===== src/rtl/arc4_ctrl.sv =====
// ---------------------------------------------------------------------------
// arc4_ctrl -- top-level sequencer for an ARC4 engine.
//
// Runs the S-box init, key-scheduling (KSA) and keystream (PRGA) sub-blocks
// one after another. Each sub-block gets one start pulse, and the controller
// then waits for that block's ready flag to drop and rise again. Whichever
// block owns the current phase is the only one connected to the shared
// S-memory port.
//
// Optional feature: define ARC4_CTRL_CYCCNT_EN to add the cyc_cnt port and a
// saturating 16-bit run-length counter.
//
// Ports
//   clk, rst_n                      clock, async active-low reset
//   en, rdy                         start request / idle-and-ready
//   key, key_q                      cipher key in / key latched on accept
//   i_en, k_en, p_en                one-cycle starts to init / KSA / PRGA
//   i_rdy, k_rdy, p_rdy             sub-block ready flags
//   {i,k,p}_s_addr/_wrdata/_wren    per-block S-memory requests
//   s_addr, s_wrdata, s_wren        muxed S-memory port
//   cyc_cnt                         run length (ARC4_CTRL_CYCCNT_EN only)
//
// state   | meaning
// --------+------------------------------------------------------------
// IDLE    | rdy=1; waiting for en; S-memory port driven to zero
// ST_INIT | pulse i_en once i_rdy=1
// WT_INIT | wait for i_rdy to fall and then rise again
// ST_KSA  | pulse k_en once k_rdy=1
// WT_KSA  | wait for k_rdy to fall and then rise again
// ST_PRGA | pulse p_en once p_rdy=1
// WT_PRGA | wait for p_rdy to fall and then rise again; then return to IDLE
// ---------------------------------------------------------------------------
module arc4_ctrl (
  input  logic        clk,
  input  logic        rst_n,
  input  logic        en,
  output logic        rdy,
  input  logic [23:0] key,
  output logic [23:0] key_q,
  output logic        i_en,
  output logic        k_en,
  output logic        p_en,
  input  logic        i_rdy,
  input  logic        k_rdy,
  input  logic        p_rdy,
  input  logic [7:0]  i_s_addr,
  input  logic [7:0]  k_s_addr,
  input  logic [7:0]  p_s_addr,
  input  logic [7:0]  i_s_wrdata,
  input  logic [7:0]  k_s_wrdata,
  input  logic [7:0]  p_s_wrdata,
  input  logic        i_s_wren,
  input  logic        k_s_wren,
  input  logic        p_s_wren,
  output logic [7:0]  s_addr,
  output logic [7:0]  s_wrdata,
  output logic        s_wren
`ifdef ARC4_CTRL_CYCCNT_EN
  ,
  output logic [15:0] cyc_cnt
`endif
);

  typedef enum logic [2:0] {
    IDLE    = 3'd0,
    ST_INIT = 3'd1,
    WT_INIT = 3'd2,
    ST_KSA  = 3'd3,
    WT_KSA  = 3'd4,
    ST_PRGA = 3'd5,
    WT_PRGA = 3'd6
  } state_t;

  state_t      r_state;
  state_t      w_state_nxt;
  logic        r_seen_busy;
  logic [23:0] r_key_q;
  logic        w_cur_rdy;
  logic        w_in_wait;
  logic        w_done;

  always_ff @(posedge clk or negedge rst_n) begin
    if (!rst_n) begin
      r_state <= IDLE;
    end else begin
      r_state <= w_state_nxt;
    end
  end

  // Ready flag belonging to whichever sub-block owns the current phase.
  always_comb begin
    w_cur_rdy = 1'b1;
    w_in_wait = 1'b0;
    case (r_state)
      ST_INIT: w_cur_rdy = i_rdy;
      WT_INIT: begin w_cur_rdy = i_rdy; w_in_wait = 1'b1; end
      ST_KSA:  w_cur_rdy = k_rdy;
      WT_KSA:  begin w_cur_rdy = k_rdy; w_in_wait = 1'b1; end
      ST_PRGA: w_cur_rdy = p_rdy;
      WT_PRGA: begin w_cur_rdy = p_rdy; w_in_wait = 1'b1; end
      default: begin w_cur_rdy = 1'b1; w_in_wait = 1'b0; end
    endcase
    // A high ready flag alone is not enough to finish a phase: it must have
    // dropped first, or the start pulse's own ready cycle looks like done.
    w_done = w_in_wait & w_cur_rdy & r_seen_busy;
  end

  always_comb begin
    w_state_nxt = r_state;
    rdy         = 1'b0;
    i_en        = 1'b0;
    k_en        = 1'b0;
    p_en        = 1'b0;
    case (r_state)
      IDLE: begin
        rdy = 1'b1;
        if (en) w_state_nxt = ST_INIT;
      end
      ST_INIT: begin
        if (i_rdy) begin
          i_en        = 1'b1;
          w_state_nxt = WT_INIT;
        end
      end
      WT_INIT: if (w_done) w_state_nxt = ST_KSA;
      ST_KSA: begin
        if (k_rdy) begin
          k_en        = 1'b1;
          w_state_nxt = WT_KSA;
        end
      end
      WT_KSA: if (w_done) w_state_nxt = ST_PRGA;
      ST_PRGA: begin
        if (p_rdy) begin
          p_en        = 1'b1;
          w_state_nxt = WT_PRGA;
        end
      end
      WT_PRGA: if (w_done) w_state_nxt = IDLE;
      default: w_state_nxt = IDLE;
    endcase
  end

  always_ff @(posedge clk or negedge rst_n) begin
    if (!rst_n) begin
      r_seen_busy <= 1'b0;
    end else if (w_in_wait && !w_done) begin
      if (!w_cur_rdy) r_seen_busy <= 1'b1;
    end else begin
      r_seen_busy <= 1'b0;
    end
  end

  always_ff @(posedge clk or negedge rst_n) begin
    if (!rst_n) begin
      r_key_q <= 24'h000000;
    end else if (r_state == IDLE && en) begin
      r_key_q <= key;
    end
  end

  assign key_q = r_key_q;

  // Only the phase owner reaches the S-memory port; IDLE drives zeros.
  always_comb begin
    s_addr   = 8'h00;
    s_wrdata = 8'h00;
    s_wren   = 1'b0;
    case (r_state)
      ST_INIT, WT_INIT: begin
        s_addr   = i_s_addr;
        s_wrdata = i_s_wrdata;
        s_wren   = i_s_wren;
      end
      ST_KSA, WT_KSA: begin
        s_addr   = k_s_addr;
        s_wrdata = k_s_wrdata;
        s_wren   = k_s_wren;
      end
      ST_PRGA, WT_PRGA: begin
        s_addr   = p_s_addr;
        s_wrdata = p_s_wrdata;
        s_wren   = p_s_wren;
      end
      default: begin
        s_addr   = 8'h00;
        s_wrdata = 8'h00;
        s_wren   = 1'b0;
      end
    endcase
  end

`ifdef ARC4_CTRL_CYCCNT_EN
  logic [15:0] r_cyc_cnt;

  always_ff @(posedge clk or negedge rst_n) begin
    if (!rst_n) begin
      r_cyc_cnt <= 16'h0000;
    end else if (r_state == IDLE) begin
      if (en) r_cyc_cnt <= 16'h0000;
    end else if (r_cyc_cnt != 16'hFFFF) begin
      r_cyc_cnt <= r_cyc_cnt + 16'h0001;
    end
  end

  assign cyc_cnt = r_cyc_cnt;
`endif

endmodule

===== config.mk =====
export PLATFORM = ihp-sg13g2
export DESIGN_NAME = arc4_ctrl
export DESIGN_NICKNAME = d
export VERILOG_FILES = /design/src/rtl/arc4_ctrl.sv
export SDC_FILE = /design/constraint.sdc
export NUM_CORES = 1
export LEC_CHECK = 0
export ABC_AREA = 0
export CORE_AREA = 25 25 101 104
export DETAILED_ROUTE_END_ITERATION = 10
export DIE_AREA = 0 0 126 129
export DONT_BUFFER_PORTS = 1
export PLACE_DENSITY = 0.73
export SLEW_MARGIN = 20
export SYNTH_ARGS = -nofsm -noshare
export SYNTH_HDL_FRONTEND = slang
export SYNTH_SLANG_ARGS = --single-unit

===== constraint.sdc =====
create_clock -name clk -period 0.9 [get_ports clk]
set_input_delay 0.18 -clock clk [delete_from_list [all_inputs] [get_ports clk]]
set_output_delay 0.18 -clock clk [all_outputs]
set_load 0.05 [all_outputs]

### After elaboration in Yosys (flattened, before gate mapping)

Cells that the tools add are included.

| cells by class | value |
|---|---|
| equality and inequality tests | 14 |
| multiplexer cells | 22 |
| bitwise logic cells | 2 |
| reductions and logical operators | 9 |

Operators by type and width:

| cell | number |
|---|---|
| case mux 8 bit (3 select lines) | 2 |
| two-way mux 3 bit | 7 |
| case mux 3 bit (7 select lines) | 1 |
| inequality test 2 bit (second input constant) | 8 |
| two-way mux 1 bit | 10 |
| == test 3 bit (second input constant) | 3 |
| AND reduction 7 bit | 1 |
| == test 3 x 2 -> 1 bit (second input constant) | 2 |
| case mux 1 bit (3 select lines) | 2 |
| OR reduction 2 bit | 3 |
| == test 3 x 1 -> 1 bit (second input constant) | 1 |
| zero test 3 bit | 1 |
| OR reduction 3 bit | 1 |
| AND 1 bit | 2 |
| logical AND 1 bit | 2 |
| zero test 1 bit | 1 |

| storage, ports and cells | value |
|---|---|
| register bits after elaboration | 28 |
| input port bits | 81 |
| output and inout port bits | 45 |
| logic and storage cells | 50 |

### Logic depth before layout (Yosys ltp)

Gate-level depths: netlist (run 1).

| depth | value |
|---|---|
| depth after elaboration | 8 |
| depth in mapped cells | 7 |
| mapped depth without buffers | 4 |

### Worst setup path after synthesis (run 1)

No wires, ideal clock.

| timing path | value |
|---|---|
| kind | reg2out |
| from | register r_state[2] |
| to | output port rdy |
| arrival | 1015 ps |
| required time | 720 ps |
| setup slack | -295 ps |
| stages on the path, launching flop included | 5 |
| path buffers | 3 |
| cells stage by stage | dfrbpq_1 > buf_8 > buf_1 > buf_1 > nor3_1 |

| on the way | value |
|---|---|
| cells in the longest elaborated chain, start to end | 2 |

Ends and longest elaborated chain:

| element | RTL line | source |
|---|---|---|
| start: declaration | 74 | `state_t r_state;` |
| start signal: assignment | 86 | `r_state <= w_state_nxt;` |
| zero test 3 bit | 114 | `case (r_state)` |
| two-way mux 1 bit | 114 |  |
| end: declaration | 37 | `output logic rdy,` |

Every way passes these cells.

### Worst setup path in the final report (run 1)

| timing path | value |
|---|---|
| from | register r_state[2] |
| to | register r_state[1] |

| on the way | value |
|---|---|
| cells in the longest elaborated chain, start to end | 7 |
| elaborated cells on any way between the ends | 24 |

Ends and longest elaborated chain:

| element | RTL line | source |
|---|---|---|
| == test 3 x 2 -> 1 bit, or another cell as far along | 94, 114 |  |
| OR reduction 2 bit (no line) or OR reduction 3 bit (tied branches) | - |  |
| case mux 1 bit (3 select lines) or two-way mux 1 bit (tied branches) | 94 | `case (r_state)` |
| AND 1 bit (2 in a row) | 105 | `w_done = w_in_wait & w_cur_rdy & r_seen_busy;` |
| inequality test 2 bit (no line) | - |  |
| AND reduction 7 bit (no line) | - |  |

Parallel ways exist; a longest one is shown, timed or not.
A chain may end at the register's enable or synchronous reset.

==> impl_metrics.toml, run 1 <==
[synth]
synth.avg_cell_area_sq_um = 17.5
synth.cell_area_sq_mm = 0.00297
synth_nets = 251
ys_ff_latch = 28
synthXorXnorAreaFrac_pct = 0.488
synth_sequential_area_ratio_pct = 46.2
synth-simple-area-share_pct = 15.3
yosysWarnings = 1
muxShareOfSynthArea_pct = 17.1
synth_cell_types = 22
synth_cells = 170
synth_compound_area_share_pct = 16.4
synth_comb_area_leader = "multiplexers"

[global_route]
grt_pass1_vias = 1567
grt_pass1_wl_mm = 12.5
track_usage_pct = 7.37
grt_antenna_before_repair = 0
grt_start_max_net_pins = 29
grt_overflow = 0

[detailed_routing]
totalWireLength_mm = 8.82
avgRoutedWirePerCell_um = 38.4
via_per_inst = 6.52
vias = 1500
drc_errors = 0
drtIter0Drc = 103
ant_nets = 0
dr.pass1.iters = 4

[cts]
cts.sinks = 28
cts_max_level = 2
cts-root-buf = "buf_4"
path_clk_slew_ns = 0.05
cts_tree = "done"
insertion_delay_ns = 0.19
cts_made_buffers = 5
cts.path.max_buffers = 2

[floorplan]
initial_utilization_pct = 52.2
fp.dieH_um = 129
core_area_sq_mm = 0.00570
tap_cells = 0
ios = 126
die_w_um = 126
std_cell_rows = 20
fp.dieArea_sq_mm = 0.0163

[worst_setup_path]
startpoint_type = "register"
critPathMostFrequentCell = "mux2_1"
cp-end-kind = "register"
r2r-start = "r_state[2]$_DFFE_PN0P_"
cpPeakStageDelay_ns = 0.21
cp.required_ns = 0.98
crit_type = "reg2reg"
r2r-end = "r_state[1]$_DFFE_PN0P_"
worstPathCellList = "buf_1, buf_1, mux2_1, mux2_1, a221oi_1, buf_2, mux2_1"
arrival_ns = 1.36
critPathSlowestCell = "dfrbpq_2"
r2r_setup_slack_ns = -0.38
crit_buf_inv = 3
worstPathMaxFanout = 4
crit_family = "multiplexers"
reg2reg_depth = 7

[finish]
fillCellCount = 254
multi_input_area_sq_mm = 0.00161
fin_util_pct = 67.9
final_cells = 230
final_nets = 310
drive_above_1_share_pct = 31.7
ff_latch_area_sq_mm = 0.00138
antennaDiodeCount = 0
final_area_sq_mm = 0.00387
syn_to_final_growth_pct = 30.1

[timing]
setup_viol = 48
drv_fanout = 0
slew_headroom_pct = 90.3
fmax_ghz = 0.780
fin_skew_ns = 0.00376
drv_slew = 0
hold_violations = 0
worst_slack_ns = -0.381
worst_slew_pin_slew_ns = 0.242
layout_min_cycle_time_ns = 1.28
fin_crit_sh_pct = 142
rsz0062_at_grt = "yes"

[placement]
place.gp.congestion = 0.683
placed_cells = 216
dp_hpwl_mm = 7.38
placedInstanceArea_sq_mm = 0.00347
portBuffers = 0

[flow_run]
maxCapViolCount = 0

[outcome]
violations = "negative setup slack"
status = "finished with violations"

[hold_path]
hold_path.class = "in2async"
==> metal layers <==
metal	part of all wire (%)	global-route usage (%)	vias up	routed length [um]
Metal3	52	13.0	55	4620
Metal2	44	16.9	715	3920
Metal1	-	-	730	-
Metal4	3.2	0	0	281
Metal5	0	0	-	0
==> cell usage after synthesis <==
cell      count  share of area [%]
nand3_1       2               0.61
buf_4         1               0.49
xnor2_1       1               0.49
dfrbpq_1     28                 46
and3_1        1               0.43
a221oi_1      4                2.0
buf_8         1               0.79
a21o_1       18                7.7
nand2b_1     20                6.1
nor2b_1       2               0.61
buf_2         5                1.5
a21oi_1      18                5.5
inv_1         2               0.37
nor3_1        1               0.31
buf_1         6                1.5
nor2_1        3               0.73
o21ai_1       4                1.2
nand3b_1      1               0.43
nand2_1      21                5.1
or2_1         2               0.61
and2_1        1               0.31
mux2_1       28                 17
==> cell families after synthesis <==
logic type | count (synthesis)
mux | 28
compound gates | 44
xor+xnor | 1
buf+inv | 15
flops | 28
simple gates | 54
==> worst max path at each step <==
stage | startpoint | end | slack (ns) | cells past startpoint
after floorplan | r_state[1]$_DFFE_PN0P_ | s_addr[4] | -0.16 | 5
after global placement | r_state[0]$_DFFE_PN0P_ | s_wren | -0.18 | 4
after detailed placement | r_state[2]$_DFFE_PN0P_ | s_wrdata[2] | -0.23 | 6
after CTS | r_state[1]$_DFFE_PN0P_ | s_wrdata[4] | -0.37 | 6
after global routing | r_state[2]$_DFFE_PN0P_ | r_state[2]$_DFFE_PN0P_ | -0.47 | 7
final | r_state[2]$_DFFE_PN0P_ | r_state[1]$_DFFE_PN0P_ | -0.38 | 7
==> stage by stage <==
step	TNS (ns)	setup slack, ns	hold WS (ns)
after detailed placement	-6.33	-0.232	0.290
after CTS	-8.72	-0.366	0.0851
after global routing	-13.34	-0.466	0.0775
after floorplan	-2.33	-0.163	0.277
final	-10.56	-0.381	0.0805
after global placement	-5.28	-0.181	0.292
==> layout make-up <==
class / instances / area share [%]
timing repair buffer: 65 / 20.1
sequential: 28 / 35.6
multi-input combinational: 127 / 41.6
clock buffer: 8 / 2.44
inverter: 2 / 0.282
==> sequential cells by signal, summed over array words and instances, names as in the netlist <==
signal / cells
key_q: 24
r_state: 3
r_seen_busy: 1
==> timing repair <==
action / CTS / global route
pin swaps: 11 / 5
hold buffers: 0 / 0
setup buffers: 6 / 2
endpoints found under the setup margin: 49 / 48
resized for setup: 35 / 6
==> cell usage in the layout, fill, tap and decap left out, drive strengths merged <==
master / count
a221oi: 4
dfrbpq: 28
buf: 73
mux2: 28
inv: 2
nor3: 1
and3: 1
a21o: 18
or2: 2
nor2b: 2
xnor2: 1
nand2b: 20
nand3: 2
nand2: 21
nor2: 3
o21ai: 4
nand3b: 1
a21oi: 18
and2: 1
Power of run 1 is left out: the tool's default activity adds up to more than one toggle a clock period on the data nets, which glitch-free logic cannot reach.
==> inputs of run 2 (changes only) <==
--- a/config.mk
+++ b/config.mk
@@ -6,11 +6,12 @@
 export NUM_CORES = 1
 export LEC_CHECK = 0
 export ABC_AREA = 0
-export CORE_AREA = 25 25 101 104
+export CORE_AREA = 25 25 108 151
 export DETAILED_ROUTE_END_ITERATION = 10
-export DIE_AREA = 0 0 126 129
+export DIE_AREA = 0 0 133 176
 export DONT_BUFFER_PORTS = 1
-export PLACE_DENSITY = 0.73
+export PLACE_DENSITY = 0.46
+export SETUP_SLACK_MARGIN = 0.15
 export SLEW_MARGIN = 20
 export SYNTH_ARGS = -nofsm -noshare
 export SYNTH_HDL_FRONTEND = slang
==> run 2 against run 1 <==
The run still ends with negative setup slack unresolved. Clock-buffer cell count is the same. Die area grew 44%. Highest routed layer unchanged. Wire length is 5.4% higher. Hold slack better by 0.0027 ns. Critical endpoint is now s_wrdata[0].
==> impl_metrics.toml, run 2 (synthesis results as in run 1) <==
[floorplan]
initial_utilization_pct = 29.8
core_area_sq_mm = 0.00999
std_cell_rows = 32
fp.dieH_um = 176
fp.dieArea_sq_mm = 0.0234
die_w_um = 133
ios = 126
tap_cells = 0

[global_route]
grt_pass1_vias = 1539
track_usage_pct = 5.28
grt_start_max_net_pins = 29
grt_overflow = 0
grt_antenna_before_repair = 0
grt_pass1_wl_mm = 13.1

[timing]
worst_slack_ns = -0.344
worst_slew_pin_slew_ns = 0.146
fmax_ghz = 0.804
setup_viol = 49
hold_violations = 0
rsz0062_at_grt = "yes"
drv_fanout = 0
fin_skew_ns = 0.00167
layout_min_cycle_time_ns = 1.24
drv_slew = 0
hold_slack_ns = 0.0832
fin_crit_sh_pct = 138
slew_headroom_pct = 94.2

[worst_setup_path]
cp-end-kind = "output port"
worstPathCellList = "nor2b_2, nand2_2, o21ai_1, buf_2, buf_8, buf_16, a21o_2"
critPathSlowestCell = "dfrbpq_2"
arrival_ns = 1.06
cp.required_ns = 0.72
worstPathMaxFanout = 8
cpPeakStageDelay_ns = 0.20
startpoint_type = "register"
crit_type = "reg2out"

[cts]
cts_max_level = 2
path_clk_slew_ns = 0.05
cts.sinks = 28
cts_made_buffers = 5
cts_hold_buf = 0
insertion_delay_ns = 0.19
cts_tree = "done"
cts.path.max_buffers = 2
cts-root-buf = "buf_4"

[finish]
final_nets = 328
largest_reg_flops = 24
antennaDiodeCount = 0
final_common_cell = "buf_1"
drive_above_1_share_pct = 36.7
syn_to_final_growth_pct = 41.4
final_cell_mix = "buf_1 (31), mux2_1 (28), buf_4 (28), dfrbpq_1 (25), nand2_1 (19)"

[hold_path]
hold_path.class = "in2async"

[placement]
dp_hpwl_mm = 7.80
portBuffers = 0
place.gp.congestion = 0.634

[detailed_routing]
dr.pass1.iters = 4
vias = 1492
drtIter0Drc = 105
avgRoutedWirePerCell_um = 37.5
ant_nets = 0
drc_errors = 0
totalWireLength_mm = 9.30
via_per_inst = 6.02

[outcome]
status = "finished with violations"
violations = "negative setup slack"

[flow_run]
maxCapViolCount = 0
run 2: changes by cell type in the layout (fill, tap and decap cells not counted), sizes merged:
cell | before | now
buf | 73 | 91
run 2: final cells by class:
| type | count | area (sq um) |
|---|---|---|
| fill | 624 | 5780 |
| multi-input combinational | 127 | 1540 |
| sequential | 28 | 1380 |
| inverter | 2 | 10.9 |
| timing repair buffer | 83 | 1180 |
| clock buffer | 8 | 94.3 |
run 2: critical path, delay by kind of cell, from the launching register on:
kind	cells	cell delay, ns
flops	1	0.20
simple gates	2	0.17
buf+inv	3	0.26
compound gates	2	0.23
run 2: layer usage:
layer   vias up  routed length (um)  global-route usage (%)
Metal1      767                   -                       -
Metal2      704                5240                    14.2
Metal3       21                3960                    7.70
Metal4        0                 104                       0
Metal5        -                   0                       0
run 2: path summary, 6_finish.rpt:
path                       cells past startpoint                endpoint  slack [ns]              startpoint
setup / recovery                               7             s_wrdata[0]       -0.34  r_state[1]$_DFFE_PN0P_
hold / removal                                 0    key_q[2]$_DFFE_PN0P_        0.08                   rst_n
setup reg to reg                               7  r_state[2]$_DFFE_PN0P_       -0.27  r_state[2]$_DFFE_PN0P_
hold reg to reg                                1   key_q[11]$_DFFE_PN0P_        0.32   key_q[11]$_DFFE_PN0P_
max in group asynchronous                      0    key_q[9]$_DFFE_PN0P_        0.79                   rst_n
min in group clk                               1    key_q[9]$_DFFE_PN0P_        0.11                  key[9]
run 2: through the flow:
step | instance area, sq um | TNS [ns] | setup slack, ns | util, % | cells
after CTS | 3980 | -9.50 | -0.368 | 39.9 | 242
after global placement | 3580 | -5.88 | -0.181 | 35.9 | 221
after global routing | 4200 | -12.63 | -0.430 | 42.1 | 248
after detailed placement | 3580 | -6.92 | -0.246 | 35.9 | 221
after floorplan | 3140 | -2.08 | -0.162 | - | 170
final | 4200 | -9.11 | -0.344 | 42.1 | 248
run 2: timing repair:
item	4_1_cts	5_1_grt
resized for setup	48	28
setup endpoints to repair	71	70
setup buffers	13	6
pin swaps	11	4
Power of run 2 is left out for the same reason.
